===== src/rtl/fetch_unit.sv =====
// fetch_unit: instruction fetch stage in front of the decoder.
//
// Issues sequential word-aligned fetch addresses over a valid/ready request channel,
// tracks the PC of every accepted request, and buffers in-order responses together
// with their PCs in a small prefetch FIFO. A redirect flushes the FIFO, restarts
// fetch at the new PC, and drains responses still in flight from the old path.
//
// Ports:
//   clk, rst          clock and asynchronous active-high reset
//   mem_req_*         fetch request channel (valid/ready, 32-bit address)
//   mem_resp_*        in-order response channel (valid, 32-bit instruction word)
//   inst_*            instruction output to the decoder (valid/ready, data, pc)
//   redirect_*        taken branch/jump pulse and target PC
module fetch_unit #(
    parameter logic [31:0] RESET_PC   = 32'h0000_0000,
    parameter int unsigned FIFO_DEPTH = 4
) (
    input  logic        clk,
    input  logic        rst,
    output logic        mem_req_valid,
    input  logic        mem_req_ready,
    output logic [31:0] mem_req_addr,
    input  logic        mem_resp_valid,
    input  logic [31:0] mem_resp_data,
    output logic        inst_valid,
    input  logic        inst_ready,
    output logic [31:0] inst_data,
    output logic [31:0] inst_pc,
    input  logic        redirect_valid,
    input  logic [31:0] redirect_pc
);

    localparam int unsigned PtrW = (FIFO_DEPTH > 1) ? $clog2(FIFO_DEPTH) : 1;
    localparam int unsigned CntW = PtrW + 1;
    localparam logic [CntW:0] DepthCnt = (CntW + 1)'(FIFO_DEPTH);

    typedef enum logic {StFetch, StDrain} state_e;

    state_e          state_q, state_d;
    logic [31:0]     fetch_pc_q, fetch_pc_d;
    logic [31:0]     fifo_data_q [FIFO_DEPTH];
    logic [31:0]     fifo_data_d [FIFO_DEPTH];
    logic [31:0]     fifo_pc_q   [FIFO_DEPTH];
    logic [31:0]     fifo_pc_d   [FIFO_DEPTH];
    logic [31:0]     pcq_q       [FIFO_DEPTH];
    logic [31:0]     pcq_d       [FIFO_DEPTH];
    logic [PtrW-1:0] fifo_wr_q, fifo_wr_d, fifo_rd_q, fifo_rd_d;
    logic [PtrW-1:0] pcq_wr_q, pcq_wr_d, pcq_rd_q, pcq_rd_d;
    logic [CntW-1:0] fifo_count_q, fifo_count_d;
    logic [CntW-1:0] inflight_q, inflight_d;
    logic [CntW-1:0] stale_q, stale_d;
    logic [CntW:0]   occupancy;
    logic            req_hs, pop, resp_keep, resp_stale;
    logic            unused_redirect_lsbs;

    assign unused_redirect_lsbs = ^redirect_pc[1:0];

    // Counting in-flight requests against free FIFO slots means a response always has
    // somewhere to go, so the response channel needs no back-pressure.
    assign occupancy     = {1'b0, fifo_count_q} + {1'b0, inflight_q};
    assign mem_req_valid = !rst && (state_q == StFetch) && (occupancy < DepthCnt)
                           && !redirect_valid;
    assign mem_req_addr  = fetch_pc_q;

    assign inst_valid = (fifo_count_q != '0);
    assign inst_data  = inst_valid ? fifo_data_q[fifo_rd_q] : '0;
    assign inst_pc    = inst_valid ? fifo_pc_q[fifo_rd_q] : '0;

    assign req_hs     = mem_req_valid && mem_req_ready;
    assign pop        = inst_valid && inst_ready;
    assign resp_stale = mem_resp_valid && (stale_q != '0);
    // Responses landing in a redirect cycle belong to the old path.
    assign resp_keep  = mem_resp_valid && (stale_q == '0) && !redirect_valid;

    always_comb begin
        state_d      = state_q;
        fetch_pc_d   = fetch_pc_q;
        fifo_data_d  = fifo_data_q;
        fifo_pc_d    = fifo_pc_q;
        pcq_d        = pcq_q;
        fifo_wr_d    = fifo_wr_q;
        fifo_rd_d    = fifo_rd_q;
        pcq_wr_d     = pcq_wr_q;
        pcq_rd_d     = pcq_rd_q;
        stale_d      = stale_q;
        inflight_d   = inflight_q + CntW'(req_hs) - CntW'(mem_resp_valid);
        fifo_count_d = fifo_count_q + CntW'(resp_keep) - CntW'(pop);

        if (req_hs) begin
            pcq_d[pcq_wr_q] = fetch_pc_q;
            pcq_wr_d        = pcq_wr_q + PtrW'(1);
            fetch_pc_d      = fetch_pc_q + 32'd4;
        end

        if (resp_keep) begin
            fifo_data_d[fifo_wr_q] = mem_resp_data;
            fifo_pc_d[fifo_wr_q]   = pcq_q[pcq_rd_q];
            fifo_wr_d              = fifo_wr_q + PtrW'(1);
            pcq_rd_d               = pcq_rd_q + PtrW'(1);
        end

        if (pop) begin
            fifo_rd_d = fifo_rd_q + PtrW'(1);
        end

        if (resp_stale) begin
            stale_d = stale_q - CntW'(1);
        end

        if (state_q == StDrain && stale_d == '0) begin
            state_d = StFetch;
        end

        // No request is issued in a redirect cycle, so everything still in flight
        // after this edge is from the abandoned path.
        if (redirect_valid) begin
            fetch_pc_d   = {redirect_pc[31:2], 2'b00};
            fifo_count_d = '0;
            fifo_wr_d    = '0;
            fifo_rd_d    = '0;
            pcq_wr_d     = '0;
            pcq_rd_d     = '0;
            stale_d      = inflight_d;
            state_d      = (inflight_d != '0) ? StDrain : StFetch;
        end
    end

    always_ff @(posedge clk or posedge rst) begin
        if (rst) begin
            state_q      <= StFetch;
            fetch_pc_q   <= RESET_PC;
            fifo_data_q  <= '{default: '0};
            fifo_pc_q    <= '{default: '0};
            pcq_q        <= '{default: '0};
            fifo_wr_q    <= '0;
            fifo_rd_q    <= '0;
            pcq_wr_q     <= '0;
            pcq_rd_q     <= '0;
            fifo_count_q <= '0;
            inflight_q   <= '0;
            stale_q      <= '0;
        end else begin
            state_q      <= state_d;
            fetch_pc_q   <= fetch_pc_d;
            fifo_data_q  <= fifo_data_d;
            fifo_pc_q    <= fifo_pc_d;
            pcq_q        <= pcq_d;
            fifo_wr_q    <= fifo_wr_d;
            fifo_rd_q    <= fifo_rd_d;
            pcq_wr_q     <= pcq_wr_d;
            pcq_rd_q     <= pcq_rd_d;
            fifo_count_q <= fifo_count_d;
            inflight_q   <= inflight_d;
            stale_q      <= stale_d;
        end
    end

endmodule


===== config.mk =====
export PLATFORM = ihp-sg13g2
export DESIGN_NAME = fetch_unit
export DESIGN_NICKNAME = d
export VERILOG_FILES = /design/src/rtl/fetch_unit.sv
export SDC_FILE = /design/constraint.sdc
export NUM_CORES = 1
export LEC_CHECK = 0
export BUFFER_PORTS_ARGS = -buffer_cell sg13g2_buf_2
export CAP_MARGIN = 20
export CORE_MARGIN = 25
export CORE_UTILIZATION = 59
export DETAILED_ROUTE_END_ITERATION = 6
export PLACE_DENSITY = 0.87
export SLEW_MARGIN = 20
export SYNTH_ARGS = -nofsm -noshare
export SYNTH_HDL_FRONTEND = slang
export SYNTH_SLANG_ARGS = --single-unit

===== constraint.sdc =====
create_clock -name clk -period 8.9 [get_ports clk]
set_input_delay 0 -clock clk [delete_from_list [all_inputs] [get_ports clk]]
set_output_delay 0 -clock clk [all_outputs]
set_load 0.01 [all_outputs]

# == Word level (Yosys, flattened, before mapping) ==
# Index checks and enable logic that the tools add are counted.
# Widths: inputs -> output; s select.
# totals
ff_bits,434
latch_bits,0
mem_bits_rw,0
mem_bits_ro,0
inputBits,70
out_inout_bits,98
wordCells,100
memories,0
# op_classes
add_sub_neg,11
n_mul,0
div_mod_pow,0
n_lt_le_gt_ge,7
eq_ne,0
shifts,0
mux,34
n_bitwise,5
n_reduce_logical,22
# op_table
op,count
$bwmux 128,3
$mux 32,12
$bmux 32 s2,3
$demux 32 s2,2
$add 32x3->32 const B,1
$mux 2,8
$ge 3x3->1 const B,4
$not 2->3,4
$logic_and 1x1->1,11
$mux 3,3
$reduce_bool 3->1,3
$add 2x1->2 const B,4
$reduce_bool 2->1,4
$add 3x1->3,2
$logic_not 3->1,2
$lt 3x1->1 const B,2
$sub 3x1->3,2
$add 3x3->4,1
$lt 4x3->1 const B,1
$mux 1,3
$sub 3x1->3 const B,1
$logic_not 1->1,2
$not 1->1,1

# == Longest topological paths before layout ==
# Gate-level depths: netlist of run 1.
# depth
depth_word,10
mapped_depth,10
depth_no_buf,5

# == Worst setup path before layout of run 1 ==
# OpenSTA, ideal clock, no wires.
# synth_path
path_kind,flip-flop to flip-flop
startpoint,"reg fetch_pc_q[11], in the netlist mem_req_addr[11]"
endpoint,"reg fetch_pc_q[21], in the netlist mem_req_addr[21]"
setup_ps,118
arrival_ps,1234
required_time_ps,8782
setup_slack_ps,7548
path_stages_with_launch,9
path_buffers,3
synth_period_minus_slack_ps,1352
path_cell_list,dfrbpq_1 > buf_8 > nand4_1 > nor4_2 > buf_4 > and3_1 > buf_2 > nand4_1 > mux2_1
# synth_via
elab_chain_cells,3
# synth_rtl
element,line,text
"start, declared",40,"logic [31:0] fetch_pc_q, fetch_pc_d;"
"start signal, assigned",144,fetch_pc_q <= fetch_pc_d;
$add 32x3->32,92,fetch_pc_d = fetch_pc_q + 32'd4;
$mux 32,89,if (req_hs) begin
$mux 32,116,if (redirect_valid) begin
# No other way between the ends. The select of a mux whose other input is x is not followed.
# A chain may end at the register's enable or synchronous reset.

# == Final worst setup path of run 1 ==
# layout_path
startpoint,reg fifo_rd_q[0]
endpoint,out inst_pc[9]
# layout_via
elab_chain_cells,5
# layout_rtl
element,line,text
"start, declared",47,"logic [PtrW-1:0] fifo_wr_q, fifo_wr_d, fifo_rd_q, fifo_rd_d;"
"start signal, assigned",149,fifo_rd_q <= fifo_rd_d;
$not 2->3 (not written as such),67,assign inst_pc = inst_valid ? fifo_pc_q[fifo_rd_q] : '0;
$bmux 32 s2,67,
$mux 32 (not written as such) (2 in series),67,
$mux 32,67,
"end, declared",28,"output logic [31:0] inst_pc,"
# No other way between the ends. The select of a mux whose other input is x is not followed.

==> results of run 1 <==
==> placed cells by master, fill, tap and decap left out, types with 3 or more instances in the layout <==
master	instances
dfrbpq_1	416
mux2_1	376
buf_1	198
buf_2	161
mux4_1	92
nor2b_1	71
dlygate4sd3_1	65
buf_16	56
nand2_1	40
nand3_1	36
o21ai_1	26
nor2_1	24
inv_1	22
nand4_1	22
xnor2_1	15
a22oi_1	14
nor3_1	10
and2_1	10
a21oi_1	10
buf_8	9
and3_1	8
xor2_1	8
nor4_1	6
nand2b_1	5
and4_1	5
or3_1	5
tielo	4
nor4_2	3
or4_1	3
==> flip-flops by register name, indices dropped and copies added (netlist names) <==
signal,flops
fifo_data_q,128
fifo_pc_q,120
pcq_q,120
mem_req_addr,30
fifo_count_q,3
inflight_q,3
stale_q,3
fifo_rd_q,2
fifo_wr_q,2
pcq_rd_q,2
pcq_wr_q,2
state_q,1
==> layer usage <==
layer / global-route usage, % / up-vias / part of all wire (%)
Metal5: 0 / - / 0.12
Metal4: 0.289 / 8 / 3.5
Metal3: 14.4 / 313 / 42
Metal2: 25.6 / 6039 / 55
Metal1: - / 6105 / -
==> synth_stat cells, types with 14 or more instances <==
library cell  count
buf_4            28
buf_8            19
mux4_1           92
buf_2            41
a22oi_1          14
nor2b_1          71
o21ai_1          26
nand4_1          22
nor2_1           24
dfrbpq_1        416
nand3_1          36
xnor2_1          15
inv_1            22
mux2_1          376
nand2_1          40
buf_1            56
==> cell families after synthesis <==
kind of cell | after synthesis | share of synthesized area (%)
AO/OA/AOI/OAI | 52 | 1.40
AND/OR/NAND/NOR | 254 | 6.64
multiplexers | 468 | 28.7
buffers and inverters | 172 | 5.63
other | 1 | 0.0202
XOR/XNOR | 23 | 0.928
flip-flops | 416 | 56.7
==> repair_timing <==
| item | CTS | global route |
|---|---|---|
| resized for setup | 0 | 0 |
| hold endpoints to repair | 167 | 0 |
| hold buffers | 65 | 0 |
==> through the flow <==
| stage | setup slack [ps] | area [µm²] |
|---|---|---|
| final | 5860 | 40800 |
| after global routing | 5680 | 40800 |
| after CTS | 5850 | 40800 |
| after detailed placement | 6230 | 37000 |
| after global placement | 6250 | 37000 |
| after floorplan | 1700 | 36000 |
==> worst reg2reg max path, delay by kind of cell, from the launching register on <==
| family | cells | stage delay (ps) |
|---|---|---|
| buffers and inverters | 3 | 680 |
| DFF | 1 | 220 |
| muxes | 1 | 190 |
| and+or+nand+nor | 4 | 1360 |
==> where the power goes <==
| group | switching, µW | total (µW) | internal, µW |
|---|---|---|---|
| Sequential | 91.9 | 2930 | 2840 |
| Combinational | 264 | 684 | 420 |
| Clock | 530 | 1510 | 981 |
==> cell type report <==
cell class	count	area share, %
tie	4	0.0712
timing repair buffer	424	9.70
multi-input combinational	797	33.2
clock buffer	65	6.75
inverter	22	0.294
sequential	416	50.0
==> worst min-delay path by stage <==
stage / startpoint / end / slack [ps] / cells after the start
6_report: mem_req_ready / mem_req_addr[16] / 40 / 5
5_1_grt: mem_req_ready / mem_req_addr[16] / 30 / 5
4_1_cts: mem_req_ready / mem_req_addr[16] / 20 / 5
3_5_place_dp: redirect_pc[8] / mem_req_addr[8] / 170 / 3
3_3_place_gp: redirect_pc[16] / mem_req_addr[16] / 170 / 3
2_1_floorplan: redirect_pc[2] / mem_req_addr[2] / 100 / 2
==> results.toml, run 1 <==
[status]
status = "completed"

[synthesis]
synth_ff_type = "dfrbpq_1"
ys_ff_latch = 416
ys_warn_count = 1
yosys.area.top_type_share_pct = 56.7
syn_avg_cell_area_um2 = 26.0
synth_cell_types = 34
ys_top_cells_by_area = "dfrbpq_1 (57%), mux2_1 (19%), mux4_1 (9.7%)"
synth_seq_area_share_pct = 56.7
syn_inst = 1386
yosys.area.top_type = "dfrbpq_1"
syn_area_um2 = 36000

[sta]
worst_hold_slack_ps = 40.4
slew_violations = 0
finalCritPeriodShare_pct = 34.1
tns_ps = 0
setup_viol = 0
slew_headroom_pct = 72.5
max_freq_mhz = 329
drv_fanout = 0
period_minus_slack_ps = 3040
rsz0062_at_grt = "no"
hold_viol = 0
worst_pin_slew_ps = 689
skew_ps = 11.4

[clock_network]
cts_setup_buffers = 0
path_clk_slew_ps = 30
cts-buffers-inserted = 61
cts_tree = "done"
htreeDepth = 3
cts_max_path_buffers = 3
clockRootBuffer = "buf_8"
cts.sinks = 416
clk_latency_ps = 340

[worst_setup_path]
cp-end-kind = "primary output"
cp.arrival_ps = 3040
reg2reg_depth = 8
crit_buf_inv = 6
crit_family = "buffers and inverters"
timing.rr.start = "fifo_count_q[2]"
r2r_slack_ps = 6330
crit_chain = "buf_1, buf_1, buf_1, buf_1, buf_1, mux4_1, nor2b_1, buf_2"
critical_path_class = "reg -> out"
start_kind = "flop"
critical_path_required_ps = 8900
path_depth = 8
startpoint = "fifo_rd_q[0]"
max_stage_delay_ps = 400
crit_path_frequent_cell = "buf_1"
r2r_end = "pcq_q[6]"
cp_slowest_cell = "buf_1"
cp_max_fo = 8
crit_end = "inst_pc[9]"

[placement]
place_congestion = 0.523
dpl.hpwl_um = 47900
dp.cells = 1598
io_buffers = 161

[die]
die_y_um = 297
tap_cells = 0
dieArea_um2 = 88100
rows = 64
start_util_pct = 60.4
core_um2 = 59600
die_w_um = 297
pin_count = 168

[route]
metal4_length_um = 2330
ant_nets = 0
wl_metal2_um = 36700
num_vias = 12500
drt_wl_total_um = 67000
drc_errors = 0
wl_metal3_um = 27800
first_pass_iters = 5
drt_iter0_drc = 994
wl_per_cell_um = 38.8
vias_per_cell = 7.21

[global_routing]
grt_pass1_vias = 13400
grt_max_degree = 9
globalRouteOverflowTotal = 0
grt_antenna_before_repair = 0
grt.total_usage_pct = 9.79
grt_pass1_wl_um = 103000

[final_layout]
fill_cells = 2343
multiInputGateArea_um2 = 13600
fin_util_pct = 68.5
diodes = 0
drive_above_1_share_pct = 13.5
syn2layout_area_growth_pct = 13.4
finalNetCount = 1796
regArea_um2 = 20400
fin_cells = 1728

[run]
maxCapViolations = 0

[worst_hold_path]
hold_class = "in -> reg"

[pwr]
power_leakage_uw = 1.52
power_uw = 5130
p_per_area_nw_per_um2 = 126
irDropWorstVdd_uv = 1560
Note: power is estimated with default switching activity, not from simulation.
==> run 2, diff against run 1 <==
--- a/config.mk
+++ b/config.mk
@@ -8,9 +8,9 @@
 export BUFFER_PORTS_ARGS = -buffer_cell sg13g2_buf_2
 export CAP_MARGIN = 20
 export CORE_MARGIN = 25
-export CORE_UTILIZATION = 59
+export CORE_UTILIZATION = 54
 export DETAILED_ROUTE_END_ITERATION = 6
-export PLACE_DENSITY = 0.87
+export PLACE_DENSITY = 0.84
 export SLEW_MARGIN = 20
 export SYNTH_ARGS = -nofsm -noshare
 export SYNTH_HDL_FRONTEND = slang
==> constraint.sdc (replaced) <==
create_clock -name clk -period 2.5 [get_ports clk]
set_input_delay 0 -clock clk [delete_from_list [all_inputs] [get_ports clk]]
set_output_delay 0 -clock clk [all_outputs]
set_load 0.01 [all_outputs]
==> run 2 against run 1 <==
Net effect:
- core utilization decreased by 5.4 points
- largest power group unchanged
- critical path depth fell by 1
- register-to-register slack got worse by 5900 ps
- routed wire length is 2.8% higher
- sequential cell count unchanged
- non-clock buffer count increased by 19
- clock-buffer cell count stayed put
- via count rose by 1.5%
- sequential power grew to 3.5 times the previous value
==> results.toml, run 2 (synthesized netlist as in run 1, its figures left out) <==
[status]
status = "completed"

[die]
start_util_pct = 55.2
die_y_um = 308
dieArea_um2 = 94900
pin_count = 168
core_um2 = 65200
rows = 67
die_w_um = 308
tap_cells = 0

[clock_network]
clockRootBuffer = "buf_8"
cts_tree = "done"
htreeDepth = 3
cts-buffers-inserted = 61
cts.sinks = 416
path_clk_slew_ps = 30
clk_latency_ps = 340
cts_resized = 0
cts_max_path_buffers = 3

[worst_setup_path]
path_depth = 7
crit_buf_inv = 2
r2r_slack_ps = 460
crit_end = "fifo_data_q[99]"
cp_max_fo = 8
crit_path_frequent_cell = "nand2b_1"
startpoint = "stale_q[0]"
cp_slowest_cell = "nor2b_1"
start_kind = "flop"
crit_chain = "nand2b_1, nand2b_1, nor3_1, nor2b_1, buf_8, buf_1, mux2_1"
r2r_end = "fifo_data_q[99]"
critical_path_required_ps = 2720
max_stage_delay_ps = 480
cp-end-kind = "flop"
cp.arrival_ps = 2260
timing.rr.start = "stale_q[0]"
reg2reg_depth = 7
crit_family = "simple AND/OR/NAND/NOR gates"
critical_path_class = "reg -> reg"

[route]
ant_nets = 0
drc_errors = 0
metal4_length_um = 2150
drt_iter0_drc = 962
wl_metal3_um = 29200
num_vias = 12700
drt_wl_total_um = 68800
wl_per_cell_um = 39.4
first_pass_iters = 5
wl_metal2_um = 37400
vias_per_cell = 7.24

[final_layout]
diodes = 0
drive_above_1_share_pct = 15.2
fill_cells = 2753
max_flop_register = "fifo_data_q"
final_common_cell = "dfrbpq_1"
finalNetCount = 1815
multiInputGateArea_um2 = 13600
syn2layout_area_growth_pct = 14.2
final_cell_mix = "dfrbpq_1 (416), mux2_1 (376), buf_1 (186)"
largestRegisters = "fifo_data_q: 128 flops, fifo_pc_q: 120 flops, pcq_q: 120 flops"
regArea_um2 = 20400
largest_reg_flops = 128

[sta]
worst_hold_slack_ps = 46.4
slew_violations = 0
max_freq_mhz = 490
worst_pin_slew_ps = 707
tns_ps = 0
skew_ps = 11.3
rsz0062_at_grt = "no"
hold_viol = 0
drv_fanout = 0
setup_viol = 0
period_minus_slack_ps = 2040
slew_headroom_pct = 71.8
finalCritPeriodShare_pct = 81.6

[global_routing]
grt_antenna_before_repair = 0
grt_max_degree = 9
grt_pass1_vias = 13500
grt.total_usage_pct = 9.33
globalRouteOverflowTotal = 0
grt_pass1_wl_um = 104000

[run]
maxCapViolations = 0

[placement]
dpl.hpwl_um = 49800
io_buffers = 161
place_congestion = 0.517

[pwr]
irDropWorstVdd_uv = 9510
power_leakage_uw = 1.86
p_per_area_nw_per_um2 = 446

[worst_hold_path]
hold_class = "in -> reg"
## run 2: changes by cell type in the layout (fill, tap and decap cells not counted), sizes merged
| cell | before | now |
|---|---|---|
| buf | 424 | 444 |
| dlygate4sd3 | 65 | 64 |
## run 2: through the flow
step / power (µW) / util [%] / setup WS (ps) / area [µm²] / instances
global route: 18800 / 63.0 / 267 / 41100 / 1747
floorplan: 12300 / - / 498 / 36000 / 1389
CTS: 18300 / 63.0 / 415 / 41100 / 1747
global placement: 12800 / 57.2 / 565 / 37300 / 1618
detailed placement: 12900 / 57.2 / 458 / 37300 / 1618
finish: 18300 / 63.0 / 459 / 41100 / 1747
## run 2: routing by layer
metal   vias to the layer above  share of wire, %  global-route usage, %
Metal4                        4               3.1                  0.253
Metal2                     6215                54                   24.0
Metal1                     6123                 -                      -
Metal5                        -             0.029                      0
Metal3                      312                42                   14.1
## run 2: worst min-delay path, delay by kind of cell
| family | cells | cell delay, ps |
|---|---|---|
| and+or+nand+nor | 4 | 270 |
| buffers and inverters | 1 | 80 |
## run 2: worst min path at each step
| stage | startpoint | endpoint | slack, ps | cells after the start |
|---|---|---|---|---|
| 2_1_floorplan | redirect_pc[2] | mem_req_addr[2] | 100 | 2 |
| 3_3_place_gp | redirect_pc[11] | mem_req_addr[11] | 170 | 3 |
| 3_5_place_dp | redirect_pc[11] | mem_req_addr[11] | 170 | 3 |
| 4_1_cts | mem_req_ready | mem_req_addr[16] | 10 | 5 |
| 5_1_grt | redirect_valid | fifo_wr_q[1] | 40 | 3 |
| 6_report | mem_req_ready | mem_req_addr[17] | 50 | 5 |
## run 2: layout make-up
type                    count  share of cell area (%)
multi-input cells         797                    33.0
inverters                  22                   0.305
clock buffers              65                    6.70
tie cells                   4                  0.0707
flip-flops and latches    416                    49.6
repair buffers            443                    10.3
## run 2: repair_timing
action,in CTS,in global routing
hold buffers,64,0
hold endpoints to repair,166,0
setup buffers,0,0
## run 2: power by group
part	total [µW]	internal, µW	switching [µW]
Clock	5410	3490	1920
Combinational	2480	1510	973
Sequential	10400	10100	326
Total	18300	15100	3220
==> run 3, diff against run 2 <==
--- a/config.mk
+++ b/config.mk
@@ -8,9 +8,9 @@
 export BUFFER_PORTS_ARGS = -buffer_cell sg13g2_buf_2
 export CAP_MARGIN = 20
 export CORE_MARGIN = 25
-export CORE_UTILIZATION = 54
+export CORE_UTILIZATION = 59
 export DETAILED_ROUTE_END_ITERATION = 6
-export PLACE_DENSITY = 0.84
+export PLACE_DENSITY = 0.87
 export SLEW_MARGIN = 20
 export SYNTH_ARGS = -nofsm -noshare
 export SYNTH_HDL_FRONTEND = slang
==> constraint.sdc (replaced) <==
create_clock -name clk -period 2 [get_ports clk]
set_input_delay 0 -clock clk [delete_from_list [all_inputs] [get_ports clk]]
set_output_delay 0 -clock clk [all_outputs]
set_load 0.01 [all_outputs]
==> run 3 against run 2 <==
Net effect:
- total power is 25% higher
- routed wire length up 3.0%
- clock-buffer cell count is the same
- cell count is 1.1% higher
- combinational power is 26% higher
- clock power increased by 25%
- hold slack gained 27 ps
- sequential cell count stayed put
- register-to-register slack lost 300 ps
- clock skew shrank 0.88 ps
- first-iteration DRC count rose by 2.4%
==> results.toml, run 3 (synthesized netlist as in run 1, its figures left out) <==
[status]
status = "completed"

[clock_network]
path_clk_slew_ps = 30
clockRootBuffer = "buf_8"
cts_tree = "done"
cts_setup_buffers = 0
htreeDepth = 3
clk_latency_ps = 330
cts.sinks = 416
cts-buffers-inserted = 61
cts_max_path_buffers = 3

[die]
tap_cells = 0
start_util_pct = 60.4
die_y_um = 297
pin_count = 168
die_w_um = 297
rows = 64
core_um2 = 59600
dieArea_um2 = 88100

[worst_setup_path]
cp_slowest_cell = "dlygate4sd3_1"
start_kind = "flop"
cp-end-kind = "flop"
path_depth = 7
critical_path_class = "reg -> reg"
critical_path_required_ps = 2200
crit_buf_inv = 2
crit_chain = "nor4_2, and3_1, buf_1, a21oi_2, a22oi_1, dlygate4sd3_1, nand3_1"
cp.arrival_ps = 2040
max_stage_delay_ps = 420
cp_max_fo = 8
reg2reg_depth = 7
crit_family = "buffers and inverters"

[sta]
setup_ws_ps = 161
skew_ps = 10.4
slew_headroom_pct = 82.6
worst_pin_slew_ps = 436
rsz0062_at_grt = "no"
max_freq_mhz = 544
slew_violations = 0
hold_viol = 0
drv_fanout = 0
tns_ps = 0
period_minus_slack_ps = 1840
finalCritPeriodShare_pct = 92.0
setup_viol = 0

[route]
drt_wl_total_um = 70900
wl_per_cell_um = 40.1
vias_per_cell = 7.28
drc_errors = 0
drt_iter0_drc = 985
first_pass_iters = 4
num_vias = 12900
ant_nets = 0

[pwr]
p_per_area_nw_per_um2 = 556
power_leakage_uw = 1.51
irDropWorstVdd_uv = 10600

[run]
maxCapViolations = 0

[final_layout]
max_flop_register = "fifo_data_q"
drive_above_1_share_pct = 15.7
design_area_um2 = 41300
final_cell_mix = "dfrbpq_1 (416), mux2_1 (376), buf_2 (194)"
largest_reg_flops = 128
regArea_um2 = 20400
largestRegisters = "fifo_data_q: 128 flops, fifo_pc_q: 120 flops, pcq_q: 120 flops"
multiInputGateArea_um2 = 13600
syn2layout_area_growth_pct = 14.7
fill_cells = 2248
final_common_cell = "dfrbpq_1"
diodes = 0
finalNetCount = 1834

[placement]
place_ws_ps = 261
postPlaceCellArea_um2 = 37400
place_congestion = 0.527
io_buffers = 161
dpl.hpwl_um = 49600

[global_routing]
globalRouteOverflowTotal = 0
grt.total_usage_pct = 10.2
grt_pass1_vias = 13400
grt_max_degree = 9
grt_pass1_wl_um = 105000
grt_antenna_before_repair = 0

[worst_hold_path]
hold_class = "in -> async"
## run 3: cell count changes in the layout (fill, tap and decap cells not counted), moves of 2 or more
| cell | change |
|---|---|
| buf_1 | +4 |
| buf_2 | +12 |
| buf_8 | -2 |
| dlygate4sd3_1 | +5 |
## run 3: final cells by class
| cell class | instances | share of cell area [%] |
|---|---|---|
| flip-flops and latches | 416 | 49.4 |
| multi-input cells | 797 | 32.9 |
| repair buffers | 462 | 10.7 |
| clock buffers | 65 | 6.67 |
| inverters | 22 | 0.321 |
| tie cells | 4 | 0.0704 |
## run 3: final timing paths
path                                    endpoint       startpoint  slack, ps
worst max-delay path            mem_req_addr[23]  fifo_count_q[2]        160
worst min-delay path                   pcq_q[59]              rst         70
worst max register to register  mem_req_addr[23]  fifo_count_q[2]        160
worst min register to register         pcq_q[35]        pcq_q[35]        310
max in group asynchronous        fifo_data_q[29]              rst       1240
min in group clk                mem_req_addr[24]   redirect_valid        100
## run 3: power by group
group	internal [µW]	total [µW]	switching (µW)
Sequential	12600	13100	436
Clock	4370	6740	2370
Combinational	1910	3130	1230
## run 3: stage by stage
stage	hold WS, ps	utilization (%)	cells	total power (µW)
finish	73.7	69.3	1766	22900
CTS	29.5	69.2	1766	22900
detailed placement	170	62.7	1632	16100
global placement	166	62.7	1632	16000
floorplan	99.4	-	1389	15300
global route	54.3	69.3	1766	23500
## run 3: routing by layer
metal	vias to the layer above	GRT usage [%]	wire length (µm)
Metal3	373	14.8	29100
Metal4	6	0.400	2430
Metal1	6176	-	-
Metal5	-	0	37
Metal2	6308	26.8	39300
## run 3: worst min-delay path, cell delays in order
cell   delay (ps)
buf_2         120
inv_8          50
buf_1         110
## run 3: timing repair
action                     in CTS  in global routing
hold endpoints to repair      165                  0
setup endpoints to repair       0                 10
hold buffers                   69                  0
resized for setup               0                  3
